**src/rtl/vga_sync_module.sv**
```systemverilog
// vga_sync_module: free-running VGA timing generator.
// Counts pixels (h_cnt) and lines (v_cnt) and registers, one CLK after the
// counter state they describe:
//   Ready_Sig        1 while the current pixel is visible
//   Column_Addr_Sig  visible column, 0 outside the visible area
//   Row_Addr_Sig     visible row, 0 outside the visible area
//   HSYNC_Sig        horizontal sync (level H_POL), plus SYNC_DLY extra CLKs
//   VSYNC_Sig        vertical sync (level V_POL), plus SYNC_DLY extra CLKs
//   Frame_Start      one-CLK pulse on the pixel enable at (0,0)
// Inputs: CLK, RSTn (asynchronous, active-low).
module vga_sync_module #(
  parameter int unsigned H_ACTIVE = 800,
  parameter int unsigned H_FRONT  = 40,
  parameter int unsigned H_SYNC   = 128,
  parameter int unsigned H_BACK   = 88,
  parameter int unsigned V_ACTIVE = 600,
  parameter int unsigned V_FRONT  = 1,
  parameter int unsigned V_SYNC   = 4,
  parameter int unsigned V_BACK   = 23,
  parameter bit          H_POL    = 1'b1,
  parameter bit          V_POL    = 1'b1,
  parameter int unsigned CLK_DIV  = 1,
  parameter int unsigned SYNC_DLY = 1
) (
  input  logic        CLK,
  input  logic        RSTn,
  output logic        Ready_Sig,
  output logic [10:0] Column_Addr_Sig,
  output logic [10:0] Row_Addr_Sig,
  output logic        HSYNC_Sig,
  output logic        VSYNC_Sig,
  output logic        Frame_Start
);

  localparam int unsigned ADDR_W  = 11;
  localparam int unsigned DIV_W   = 4;
  localparam int unsigned H_TOTAL = H_ACTIVE + H_FRONT + H_SYNC + H_BACK;
  localparam int unsigned V_TOTAL = V_ACTIVE + V_FRONT + V_SYNC + V_BACK;
  localparam int unsigned HS_BEG  = H_ACTIVE + H_FRONT;
  localparam int unsigned HS_END  = H_ACTIVE + H_FRONT + H_SYNC;
  localparam int unsigned VS_BEG  = V_ACTIVE + V_FRONT;
  localparam int unsigned VS_END  = V_ACTIVE + V_FRONT + V_SYNC;
  localparam int unsigned PIPE_W  = SYNC_DLY + 1;

  // Elaboration-time parameter sanity checks.
  generate
    if (H_TOTAL > 2047 || V_TOTAL > 2047) begin : g_bad_total
      $error("vga_sync_module: H_TOTAL/V_TOTAL must fit 11-bit counters");
    end
    if (CLK_DIV < 1 || CLK_DIV > 16) begin : g_bad_div
      $error("vga_sync_module: CLK_DIV must be 1..16");
    end
    if (SYNC_DLY > 4) begin : g_bad_dly
      $error("vga_sync_module: SYNC_DLY must be 0..4");
    end
  endgenerate

  logic [DIV_W-1:0]  div_cnt_q, div_cnt_d;
  logic [ADDR_W-1:0] h_cnt_q, h_cnt_d;
  logic [ADDR_W-1:0] v_cnt_q, v_cnt_d;
  logic              ready_q, ready_d;
  logic [ADDR_W-1:0] col_q, col_d;
  logic [ADDR_W-1:0] row_q, row_d;
  logic              fs_q, fs_d;
  logic [PIPE_W-1:0] hs_pipe_q, hs_pipe_d;
  logic [PIPE_W-1:0] vs_pipe_q, vs_pipe_d;

  logic pix_en_c;
  logic h_wrap_c;
  logic v_wrap_c;
  logic visible_c;
  logic hs_lvl_c;
  logic vs_lvl_c;

  // Pixel enable and timing decode from the current counter state.
  always_comb begin
    pix_en_c  = (div_cnt_q == DIV_W'(CLK_DIV - 1));
    h_wrap_c  = (h_cnt_q == ADDR_W'(H_TOTAL - 1));
    v_wrap_c  = (v_cnt_q == ADDR_W'(V_TOTAL - 1));
    visible_c = (h_cnt_q < ADDR_W'(H_ACTIVE)) && (v_cnt_q < ADDR_W'(V_ACTIVE));
    hs_lvl_c  = ((h_cnt_q >= ADDR_W'(HS_BEG)) && (h_cnt_q < ADDR_W'(HS_END))) ? H_POL : ~H_POL;
    vs_lvl_c  = ((v_cnt_q >= ADDR_W'(VS_BEG)) && (v_cnt_q < ADDR_W'(VS_END))) ? V_POL : ~V_POL;
  end

  // Counter next state: line advances only on the pixel that wraps h_cnt.
  always_comb begin
    div_cnt_d = div_cnt_q + DIV_W'(1);
    h_cnt_d   = h_cnt_q;
    v_cnt_d   = v_cnt_q;
    if (pix_en_c) begin
      div_cnt_d = '0;
      if (h_wrap_c) begin
        h_cnt_d = '0;
        v_cnt_d = v_wrap_c ? '0 : v_cnt_q + ADDR_W'(1);
      end else begin
        h_cnt_d = h_cnt_q + ADDR_W'(1);
      end
    end
  end

  // Output register inputs.
  always_comb begin
    ready_d = visible_c;
    col_d   = visible_c ? h_cnt_q : '0;
    row_d   = visible_c ? v_cnt_q : '0;
    fs_d    = pix_en_c && (h_cnt_q == '0) && (v_cnt_q == '0);
  end

  // Sync shift chains: stage 0 is the aligned register, the rest add delay.
  generate
    if (SYNC_DLY == 0) begin : g_nodly
      always_comb begin
        hs_pipe_d = hs_lvl_c;
        vs_pipe_d = vs_lvl_c;
      end
    end else begin : g_dly
      always_comb begin
        hs_pipe_d = {hs_pipe_q[PIPE_W-2:0], hs_lvl_c};
        vs_pipe_d = {vs_pipe_q[PIPE_W-2:0], vs_lvl_c};
      end
    end
  endgenerate

  always_ff @(posedge CLK or negedge RSTn) begin
    if (!RSTn) begin
      div_cnt_q <= '0;
      h_cnt_q   <= '0;
      v_cnt_q   <= '0;
      ready_q   <= 1'b0;
      col_q     <= '0;
      row_q     <= '0;
      fs_q      <= 1'b0;
      hs_pipe_q <= {PIPE_W{~H_POL}};
      vs_pipe_q <= {PIPE_W{~V_POL}};
    end else begin
      div_cnt_q <= div_cnt_d;
      h_cnt_q   <= h_cnt_d;
      v_cnt_q   <= v_cnt_d;
      ready_q   <= ready_d;
      col_q     <= col_d;
      row_q     <= row_d;
      fs_q      <= fs_d;
      hs_pipe_q <= hs_pipe_d;
      vs_pipe_q <= vs_pipe_d;
    end
  end

  assign Ready_Sig       = ready_q;
  assign Column_Addr_Sig = col_q;
  assign Row_Addr_Sig    = row_q;
  assign Frame_Start     = fs_q;
  assign HSYNC_Sig       = hs_pipe_q[PIPE_W-1];
  assign VSYNC_Sig       = vs_pipe_q[PIPE_W-1];

endmodule
```
**config.mk**
```make
export PLATFORM = ihp-sg13g2
export DESIGN_NAME = vga_sync_module
export DESIGN_NICKNAME = d
export VERILOG_FILES = /design/src/rtl/vga_sync_module.sv
export SDC_FILE = /design/constraint.sdc
export NUM_CORES = 1
export LEC_CHECK = 0
export BUFFER_PORTS_ARGS = -buffer_cell sg13g2_buf_2
export CAP_MARGIN = 40
export CORE_MARGIN = 20
export CORE_UTILIZATION = 45
export CTS_BUF_LIST = sg13g2_buf_4 sg13g2_buf_8
export DETAILED_ROUTE_END_ITERATION = 10
export GPL_TIMING_DRIVEN = 0
export PLACE_DENSITY = 0.79
export SETUP_SLACK_MARGIN = 0.15
export SYNTH_ARGS = -nofsm -noshare
export SYNTH_HDL_FRONTEND = slang
export SYNTH_SLANG_ARGS = --single-unit
```
**constraint.sdc**
```tcl
create_clock -name CLK -period 1.4 [get_ports CLK]
set_input_delay 0 -clock CLK [delete_from_list [all_inputs] [get_ports CLK]]
set_output_delay 0 -clock CLK [all_outputs]
set_load 0.02 [all_outputs]
```
==> impl_metrics.env, run 1 <==
export IMPL_wl_um=6030
export IMPL_placed_cells=221
export IMPL_worst_slew_pin_slew_ns=0.359
export IMPL_hp_class="input port to asynchronous set/reset pin"
export IMPL_cp_top_family="simple AND/OR/NAND/NOR gates"
export IMPL_drive_above_1_share=0.208
export IMPL_grt_max_degree=9
export IMPL_path_max_fanout=7
export IMPL_path_class="flip-flop to flip-flop"
export IMPL_worstPathRequired_ns=1.52
export IMPL_tns_ns=0
export IMPL_period_share=0.844
export IMPL_dp_slack_ns=-0.0412
export IMPL_htree_levels=3
export IMPL_n_antenna_cell=0
export IMPL_finalSetupViolations=0
export IMPL_vias=1528
export IMPL_drc=0
export IMPL_grtUsageTotal=0.0485
export IMPL_drt_first_pass_iters=4
export IMPL_io_pin_count=28
export IMPL_cts_sinks=52
export IMPL_critPathSlowestCell="or4_1"
export IMPL_cp_cell_sequence="or4_1 > nor4_2 > buf_1 > nand4_1 > xnor2_1"
export IMPL_netlist_area_um2=3900
export IMPL_synth_avg_cell_area_um2=21.2
export IMPL_crit_buf_inv=1
export IMPL_cap_violations=0
export IMPL_drt_iter0_markers=110
export IMPL_power_total_mw=2.54
export IMPL_ys_seq_area_frac=0.653
export IMPL_ys_ff_latch=52
export IMPL_antenna_found_initial=0
export IMPL_dieArea_um2=17700
export IMPL_cp_arrival_ns=1.30
export IMPL_relSlewSlack=0.857
export IMPL_slew_violations=0
export IMPL_power_leakage_nw=243
export IMPL_max_stage_delay_ns=0.23
export IMPL_yosys_warnings=1
export IMPL_cts_tree="built"
export IMPL_clkTransAtPathRegs_ns=0.05
export IMPL_first_global_vias=1477
export IMPL_syn_to_final_growth_pct=16.4
export IMPL_nNetsFinal=250
export IMPL_viasPerCell=6.11
export IMPL_period_minus_slack_ns=1.18
export IMPL_dieHeight_um=133
export IMPL_final_hold_violation_count=0
export IMPL_port_buffers=25
export IMPL_core_rowCount=23
export IMPL_drv_fanout=0
export IMPL_fin_worst_skew_ns=0.00405
export IMPL_cp_end_kind="flip-flop"
export IMPL_power_density_nw_per_um2=560
export IMPL_syn_inst=184
export IMPL_timing_hold_ws_ns=0.109
export IMPL_irDropWorstVdd_mv=4.74
export IMPL_stdcell_count=250
export IMPL_start_util=0.484
export IMPL_numCtsBuffers=9
export IMPL_place_area_um2=4210
export IMPL_tap_cells=0
export IMPL_clock_latency_ns=0.23
export IMPL_grt_pass1_wl_um=9400
export IMPL_root_buffer="buf_4"
export IMPL_hpwlAfterDp_um=4280
export IMPL_fmax_mhz=847
export IMPL_finalWorstSetupSlack_ns=0.219
export IMPL_gp_congestion=0.472
export IMPL_ant_nets=0
export IMPL_wl_per_cell_um=24.1
export IMPL_synth_cell_types=27
export IMPL_worst_setup_path_start_kind="flip-flop"
export IMPL_final_cell_area_um2=4540
export IMPL_synth_ff_type="dfrbpq_1"
export IMPL_final_util=0.564
export IMPL_core_area_um2=8050
export IMPL_outcome="complete, no violations"
export IMPL_rsz0062_at_grt="no"
export IMPL_clockBufferDepth=2
export IMPL_fp_dieW_um=133
export IMPL_overflow=0
==> what timing repair did <==
item | CTS | global route
endpoints found under the setup margin | 9 | 26
resized for setup | 5 | 11
setup buffers | 4 | 12
pin swaps | 3 | 4
hold buffers | 0 | 0
==> synthesized netlist by cell type, drive strengths merged, types with 2 or more instances <==
| cell | instances | area (um2) |
|---|---|---|
| dfrbpq | 52 | 2550 |
| and2 | 24 | 218 |
| xnor2 | 18 | 261 |
| nand2 | 14 | 102 |
| nand3 | 11 | 99.8 |
| nor4 | 9 | 109 |
| nor2 | 7 | 50.8 |
| inv | 6 | 32.7 |
| nand4 | 6 | 65.3 |
| nor3 | 6 | 54.4 |
| buf | 5 | 52.6 |
| a21oi | 3 | 27.2 |
| a22oi | 3 | 32.5 |
| and4 | 3 | 43.5 |
| or4 | 3 | 43.5 |
| xor2 | 3 | 43.5 |
| nand2b | 2 | 18.1 |
| o21ai | 2 | 18.1 |
==> cell usage in the layout (no fill, tap or decap), drive strengths merged, types with 6 or more instances in the layout <==
cell and n:
and2 24, buf 66, dfrbpq 52, inv 10
nand2 14, nand3 11, nand4 6, nor2 7
nor3 6, nor4 9, xnor2 18
==> metal layers <==
layer	wire length, um	vias up	track usage
Metal4	289	0	0.00160
Metal1	-	805	-
Metal2	3340	670	0.138
Metal3	2400	53	0.0645
Metal5	0	-	0
==> worst paths after layout <==
path | from | end | slack (ns) | cells past startpoint
min in group CLK | hs_pipe_q[0] | hs_pipe_q[1] | 0.20 | 0
min reg2reg | hs_pipe_q[0] | hs_pipe_q[1] | 0.20 | 0
min | RSTn | v_cnt_q[3] | 0.11 | 2
max | h_cnt_q[6] | v_cnt_q[3] | 0.22 | 5
max reg2reg | h_cnt_q[6] | v_cnt_q[3] | 0.22 | 5
max in group asynchronous | RSTn | h_cnt_q[9] | 0.74 | 4
==> cells by family (layout without fill, tap and decap cells) <==
| family | Yosys count | in the layout | share of synthesized area |
|---|---|---|---|
| compound gates | 9 | 9 | 0.0232 |
| other cells | 1 | 2 | 0.00186 |
| flops | 52 | 52 | 0.653 |
| xor+xnor | 21 | 21 | 0.0781 |
| simple gates | 89 | 89 | 0.217 |
| buf+inv | 11 | 76 | 0.0219 |
| mux | 1 | 1 | 0.00465 |
==> area by class of cell <==
| cell class | instances | area, um2 |
|---|---|---|
| plain buffers | 5 | 52.6 |
| clock buffers | 9 | 131 |
| clock inverters | 4 | 21.8 |
| fillers | 426 | 3510 |
| inverters | 6 | 32.7 |
| multi-input cells | 120 | 1280 |
| flip-flops and latches | 52 | 2570 |
| tie cells | 2 | 14.5 |
| repair buffers | 52 | 439 |
==> power by group <==
part	internal (mW)	total, mW	switching, mW
registers	1.98	1.98	0
clock network	0.245	0.535	0.290
logic	0.00495	0.0273	0.0223
==> state kept, by name, indices dropped and copies added (netlist names) <==
name,flops
v_cnt_q,11
Row_Addr_Sig,10
div_cnt_q,4
Ready_Sig,1
vs_pipe_q,2
hs_pipe_q,2
h_cnt_q,11
Frame_Start,1
Column_Addr_Sig,10
No activity file was read; power rests on OpenSTA's default activity.
==> inputs of run 2 (changes only) <==
--- a/config.mk
+++ b/config.mk
@@ -5,6 +5,7 @@
 export SDC_FILE = /design/constraint.sdc
 export NUM_CORES = 1
 export LEC_CHECK = 0
+export ABC_AREA = 1
 export BUFFER_PORTS_ARGS = -buffer_cell sg13g2_buf_2
 export CAP_MARGIN = 40
 export CORE_MARGIN = 20
@@ -12,7 +13,7 @@
 export CTS_BUF_LIST = sg13g2_buf_4 sg13g2_buf_8
 export DETAILED_ROUTE_END_ITERATION = 10
 export GPL_TIMING_DRIVEN = 0
-export PLACE_DENSITY = 0.79
+export PLACE_DENSITY = 0.81
 export SETUP_SLACK_MARGIN = 0.15
 export SYNTH_ARGS = -nofsm -noshare
 export SYNTH_HDL_FRONTEND = slang
==> constraint.sdc (replaced) <==
create_clock -name CLK -period 1.05 [get_ports CLK]
set_input_delay 0 -clock CLK [delete_from_list [all_inputs] [get_ports CLK]]
set_output_delay 0 -clock CLK [all_outputs]
set_load 0.02 [all_outputs]
==> impl_metrics.env, run 2 <==
export IMPL_outcome="finished, violations left"
export IMPL_violations="negative setup slack"
export IMPL_grtUsageTotal=0.0612
export IMPL_syn_to_final_growth_pct=35.0
export IMPL_clock_latency_ns=0.23
export IMPL_grt_max_degree=9
export IMPL_p_clk_frac=0.224
export IMPL_crit_buf_inv=6
export IMPL_syn_inst=215
export IMPL_power_leakage_nw=220
export IMPL_cp_end_kind="flip-flop"
export IMPL_layout_common_cells="buf_1, dfrbpq_1, buf_2, inv_1, nor2_2"
export IMPL_drive_above_1_share=0.413
export IMPL_viasPerCell=5.91
export IMPL_metal3_length_um=3210
export IMPL_irDropWorstVdd_mv=11.0
export IMPL_root_buffer="buf_4"
export IMPL_worstPathRequired_ns=1.17
export IMPL_netlist_area_um2=3910
export IMPL_max_stage_delay_ns=0.23
export IMPL_r2r_start="h_cnt_q[10]"
export IMPL_place_area_um2=4260
export IMPL_dieHeight_um=133
export IMPL_drt_iter0_markers=138
export IMPL_tap_cells=0
export IMPL_fin_worst_skew_ns=0.00906
export IMPL_overflow=0
export IMPL_wl_metal4_um=531
export IMPL_pwr_share_comb=0.011
export IMPL_gp_congestion=0.481
export IMPL_synth_avg_cell_area_um2=18.2
export IMPL_nNetsFinal=314
export IMPL_path_class="flip-flop to flip-flop"
export IMPL_core_rowCount=23
export IMPL_cp_top_family="buffers and inverters"
export IMPL_seq_power_share=0.765
export IMPL_path_max_fanout=4
export IMPL_cp_cell_sequence="inv_1 > nand3_1 > nand3_1 > nor2_2 > buf_2 > buf_8 > buf_8 > buf_1 > buf_1"
export IMPL_p_switching_mw=0.468
export IMPL_clockBufferDepth=2
export IMPL_period_share=1.15
export IMPL_timing_hold_ws_ns=0.111
export IMPL_final_hold_violation_count=0
export IMPL_rsz0062_at_grt="yes"
export IMPL_synth_cell_types=23
export IMPL_power_density_nw_per_um2=653
export IMPL_synth_area_top_cells="dfrbpq_1, nor2_1, nand2_1, inv_1, xnor2_1"
export IMPL_worst_slew_pin_slew_ns=0.243
export IMPL_yosysMostFrequentCell="dfrbpq_1"
export IMPL_ys_seq_area_frac=0.651
export IMPL_vias=1873
export IMPL_layout_commonest_cell="buf_1"
export IMPL_wl_per_cell_um=25.7
export IMPL_critPathSlowestCell="dfrbpq_2"
export IMPL_reg2regPathDepth=9
export IMPL_drt_first_pass_iters=4
export IMPL_yosysTopAreaCellShare=0.651
export IMPL_drv_fanout=0
export IMPL_fmax_mhz=830
export IMPL_grt_pass1_wl_um=12100
export IMPL_metal2_length_um=4400
export IMPL_synthTopCellsByCount="dfrbpq_1, nor2_1, inv_1"
export IMPL_rrSetupSlack_ns=-0.15
export IMPL_rr_endpoint="Ready_Sig"
export IMPL_cp_arrival_ns=1.33
export IMPL_period_minus_slack_ns=1.20
export IMPL_switching_share=0.136
export IMPL_hp_class="input port to asynchronous set/reset pin"
export IMPL_yosys_warnings=1
export IMPL_start_util=0.486
export IMPL_io_pin_count=28
export IMPL_port_buffers=25
export IMPL_slew_violations=0
export IMPL_synth_ff_type="dfrbpq_1"
export IMPL_dieArea_um2=17800
export IMPL_cts_tree="built"
export IMPL_drc=0
export IMPL_ys_ff_latch=52
export IMPL_worst_setup_path_start_kind="flip-flop"
export IMPL_numCtsBuffers=9
export IMPL_hpwlAfterDp_um=4920
export IMPL_first_global_vias=1812
export IMPL_finalWorstSetupSlack_ns=-0.154
export IMPL_relSlewSlack=0.903
export IMPL_wl_um=8140
export IMPL_core_area_um2=8050
export IMPL_clkTransAtPathRegs_ns=0.06
export IMPL_fp_dieW_um=133
export IMPL_top_regs="h_cnt_q x11, v_cnt_q x11"
export IMPL_cts_sinks=52
export IMPL_n_antenna_cell=0
export IMPL_htree_levels=3
export IMPL_dp_slack_ns=-0.352
export IMPL_yosys_area_top_type="dfrbpq_1"
export IMPL_finalSetupViolations=37
export IMPL_ant_nets=0
export IMPL_antenna_found_initial=0
export IMPL_cap_violations=0
export IMPL_p_int_mw=2.98
export IMPL_final_cell_area_um2=5290
run 2: cell count changes after synthesis, moves of 3 or more:
cell      previous run  this run
a21oi_1              3         8
a22oi_1              3         6
and2_1              24         2
and4_1               3         0
inv_1                6        30
nand2_1             14        24
nand2b_1             2         6
nand3_1             11         8
nand4_1              6         3
nor2_1               7        35
nor2_2               0         3
nor4_1               8         3
or4_1                3         0
xnor2_1             18        10
run 2: timing repair:
item	in CTS	in global routing
gates resized for setup	67	26
setup endpoints to repair	40	43
setup buffers	32	16
hold buffers	0	0
cloned	0	0
pin swaps	13	18
run 2: area by class of cell:
| cell class | instances | area, um2 |
|---|---|---|
| fill | 351 | 2770 |
| sequential | 52 | 2570 |
| multi-input combinational | 127 | 1350 |
| timing repair buffer | 85 | 909 |
| inverter | 30 | 181 |
| clock buffer | 9 | 131 |
| buffer | 5 | 85.3 |
| clock inverter | 7 | 38.1 |
| tie | 2 | 14.5 |
run 2: worst max-delay path by stage:
| stage | from | end | cells past startpoint |
|---|---|---|---|
| 2_1_floorplan | div_cnt_q[1] | h_cnt_q[10] | 8 |
| 3_3_place_gp | h_cnt_q[6] | v_cnt_q[9] | 6 |
| 3_5_place_dp | div_cnt_q[1] | v_cnt_q[5] | 9 |
| 4_1_cts | div_cnt_q[0] | h_cnt_q[10] | 9 |
| 5_1_grt | h_cnt_q[3] | h_cnt_q[10] | 8 |
| 6_report | h_cnt_q[10] | Ready_Sig | 9 |
run 2: stage by stage:
step / utilization / setup TNS (ns) / total power, mW / std cells
finish: 0.656 / -2.52 / 3.45 / 317
detailed placement: 0.529 / -5.81 / 2.71 / 253
CTS: 0.626 / -0.122 / 3.45 / 301
global route: 0.656 / -4.32 / 3.52 / 317
global placement: 0.519 / -1.51 / 2.70 / 241
floorplan: - / -0.000370 / 2.68 / 216
run 2: kinds of logic (layout without fill, tap and decap cells):
kind of cell    after synthesis  count (layout)  share of synthesized area
flops                        52              52                      0.651
compound gates               18              18                     0.0445
buf+inv                      35             136                     0.0515
xor+xnor                     11              11                     0.0408
other cells                   1               2                    0.00185
simple gates                 98              98                      0.210
run 2: routing by layer:
metal   share of wire  vias up  GRT usage
Metal1              -      916          -
Metal2           0.54      869      0.173
Metal3           0.39       88     0.0833
Metal4          0.065        0          0
Metal5              0        -          0
run 2: power by group through the flow:
stage / logic, mW / registers, mW / clock network, mW
after detailed placement: 0.0383 / 2.67 / 0
after global placement: 0.0288 / 2.67 / 0
after global routing: 0.0427 / 2.63 / 0.845
after CTS: 0.0384 / 2.64 / 0.777
after floorplan: 0.00424 / 2.68 / 0
final: 0.0383 / 2.64 / 0.774
run 2: worst register-to-register path, stage delays in order (launching register included):
cell and delay [ns]:
dfrbpq_2 0.23, inv_1 0.10, nand3_1 0.10, nand3_1 0.16, nor2_2 0.13, buf_2 0.11
buf_8 0.08, buf_8 0.06, buf_1 0.06, buf_1 0.06
==> inputs of run 3 (changes only) <==
--- a/config.mk
+++ b/config.mk
@@ -14,7 +14,7 @@
 export DETAILED_ROUTE_END_ITERATION = 10
 export GPL_TIMING_DRIVEN = 0
 export PLACE_DENSITY = 0.81
-export SETUP_SLACK_MARGIN = 0.15
+export SETUP_SLACK_MARGIN = 0.4
 export SYNTH_ARGS = -nofsm -noshare
 export SYNTH_HDL_FRONTEND = slang
 export SYNTH_SLANG_ARGS = --single-unit
==> impl_metrics.env, run 3 (same netlist as run 2, synthesis figures left out) <==
export IMPL_rrSetupSlack_ns=-0.10
export IMPL_hold_buffers=0
export IMPL_final_hold_violation_count=0
export IMPL_grt_pass1_wl_um=11800
export IMPL_core_area_um2=8050
export IMPL_nNetsFinal=328
export IMPL_holdPathEnd="vs_pipe_q[1]"
export IMPL_placed_cells=253
export IMPL_clock_latency_ns=0.24
export IMPL_finalSetupViolations=39
export IMPL_fin_worst_skew_ns=0.00777
export IMPL_worst_slew_pin_slew_ns=0.240
export IMPL_start_util=0.486
export IMPL_port_buffers=25
export IMPL_cp_cell_sequence="nor3_2 > and2_2 > nand3_1 > buf_1 > nand2b_1 > nor2_2 > inv_2 > buf_8 > buf_16 > nor2_2"
export IMPL_fp_dieW_um=133
export IMPL_power_leakage_nw=213
export IMPL_wl_um=8460
export IMPL_top_regs="h_cnt_q x11, v_cnt_q x11"
export IMPL_overflow=0
export IMPL_metal3_length_um=3000
export IMPL_drv_fanout=0
export IMPL_rr_endpoint="Row_Addr_Sig[6]"
export IMPL_tns_ns=-3.17
export IMPL_cp_arrival_ns=1.27
export IMPL_worst_setup_path_start_kind="flip-flop"
export IMPL_power_total_mw=3.45
export IMPL_grtUsageTotal=0.0595
export IMPL_layout_common_cells="buf_1, dfrbpq_1, buf_2, nor2_2, inv_1"
export IMPL_drive_above_1_share=0.409
export IMPL_viasPerCell=5.90
export IMPL_metal2_length_um=4860
export IMPL_reg2regPathDepth=10
export IMPL_path_class="flip-flop to flip-flop"
export IMPL_core_rowCount=23
export IMPL_dieHeight_um=133
export IMPL_path_max_fanout=8
export IMPL_cp_common_cell="nor2_2"
export IMPL_cts_sinks=52
export IMPL_period_share=1.10
export IMPL_root_buffer="buf_4"
export IMPL_hpwlAfterDp_um=4560
export IMPL_drc=0
export IMPL_rsz0062_at_grt="yes"
export IMPL_htree_levels=3
export IMPL_cap_violations=0
export IMPL_place_area_um2=4390
export IMPL_drt_first_pass_iters=4
export IMPL_finalWorstSetupSlack_ns=-0.104
export IMPL_power_density_nw_per_um2=645
export IMPL_timing_hold_ws_ns=0.200
export IMPL_hold_depth=0
export IMPL_period_minus_slack_ns=1.15
export IMPL_clkTransAtPathRegs_ns=0.05
export IMPL_io_pin_count=28
export IMPL_final_fill_count=348
export IMPL_critPathSlowestCell="dfrbpq_2"
export IMPL_syn_to_final_growth_pct=36.8
export IMPL_worstPathRequired_ns=1.17
export IMPL_dp_slack_ns=-0.303
export IMPL_numCtsBuffers=9
export IMPL_ant_nets=0
export IMPL_grt_max_degree=9
export IMPL_antenna_found_initial=0
export IMPL_stdcell_count=330
export IMPL_violations="negative setup slack"
export IMPL_relSlewSlack=0.904
export IMPL_final_util=0.665
export IMPL_cts_tree="built"
export IMPL_first_global_vias=1758
export IMPL_max_stage_delay_ns=0.20
export IMPL_layout_commonest_cell="buf_1"
export IMPL_clockBufferDepth=2
export IMPL_min_delay_start="vs_pipe_q[0]"
export IMPL_slew_violations=0
export IMPL_gp_congestion=0.472
export IMPL_wl_metal4_um=601
export IMPL_drt_iter0_markers=152
export IMPL_highest_signal_layer="Metal5"
export IMPL_tap_cells=0
export IMPL_irDropWorstVdd_mv=6.23
export IMPL_final_cell_area_um2=5350
export IMPL_outcome="finished, violations left"
export IMPL_wl_per_cell_um=25.6
export IMPL_r2r_start="v_cnt_q[8]"
export IMPL_n_antenna_cell=0
export IMPL_vias=1948
export IMPL_hp_class="flip-flop to flip-flop"
export IMPL_fmax_mhz=866
export IMPL_cp_end_kind="flip-flop"
export IMPL_dieArea_um2=17800
[run 3: cell count changes in the layout (fill, tap and decap cells not counted), sizes merged]
cell / change
inv: -1
buf: +14
[run 3: worst max-delay path, delay by kind of cell, from the launching register on]
family	cells	cell delay [ns]
and+or+nand+nor	6	0.52
DFF	1	0.20
buffers and inverters	4	0.32
[run 3: how the worst max path moves through the flow]
stage	from	end	slack [ns]
floorplan	div_cnt_q[1]	h_cnt_q[10]	-0.0004
global route	h_cnt_q[1]	h_cnt_q[10]	-0.16
global placement	div_cnt_q[1]	h_cnt_q[10]	-0.14
finish	v_cnt_q[8]	Row_Addr_Sig[6]	-0.10
CTS	div_cnt_q[0]	h_cnt_q[10]	-0.06
detailed placement	div_cnt_q[1]	v_cnt_q[9]	-0.30
[run 3: layout make-up]
class,count,area (um2),area share
Buffer,5,70.8,0.0132
Clock buffer,9,131,0.0244
Clock inverter,6,32.7,0.00610
Inverter,30,194,0.0363
Multi-Input combinational cell,127,1360,0.254
Sequential cell,52,2570,0.481
Tie cell,2,14.5,0.00271
Timing Repair Buffer,99,974,0.182
[run 3: report_power, final]
group          internal (mW)  switching [mW]
Combinational        0.00714          0.0315
Clock                  0.334           0.443
Sequential              2.64               0
Total                   2.98           0.474
[run 3: layer usage]
metal / vias to the layer above / global-route usage
Metal1: 950 / -
Metal2: 900 / 0.171
Metal3: 96 / 0.0759
Metal4: 2 / 0.00400
Metal5: - / 0
[run 3: what timing repair did]
action                     in CTS  in global routing
setup buffers                  46                 16
pin swaps                      19                 19
gates resized for setup        43                 24
setup endpoints to repair      44                 49
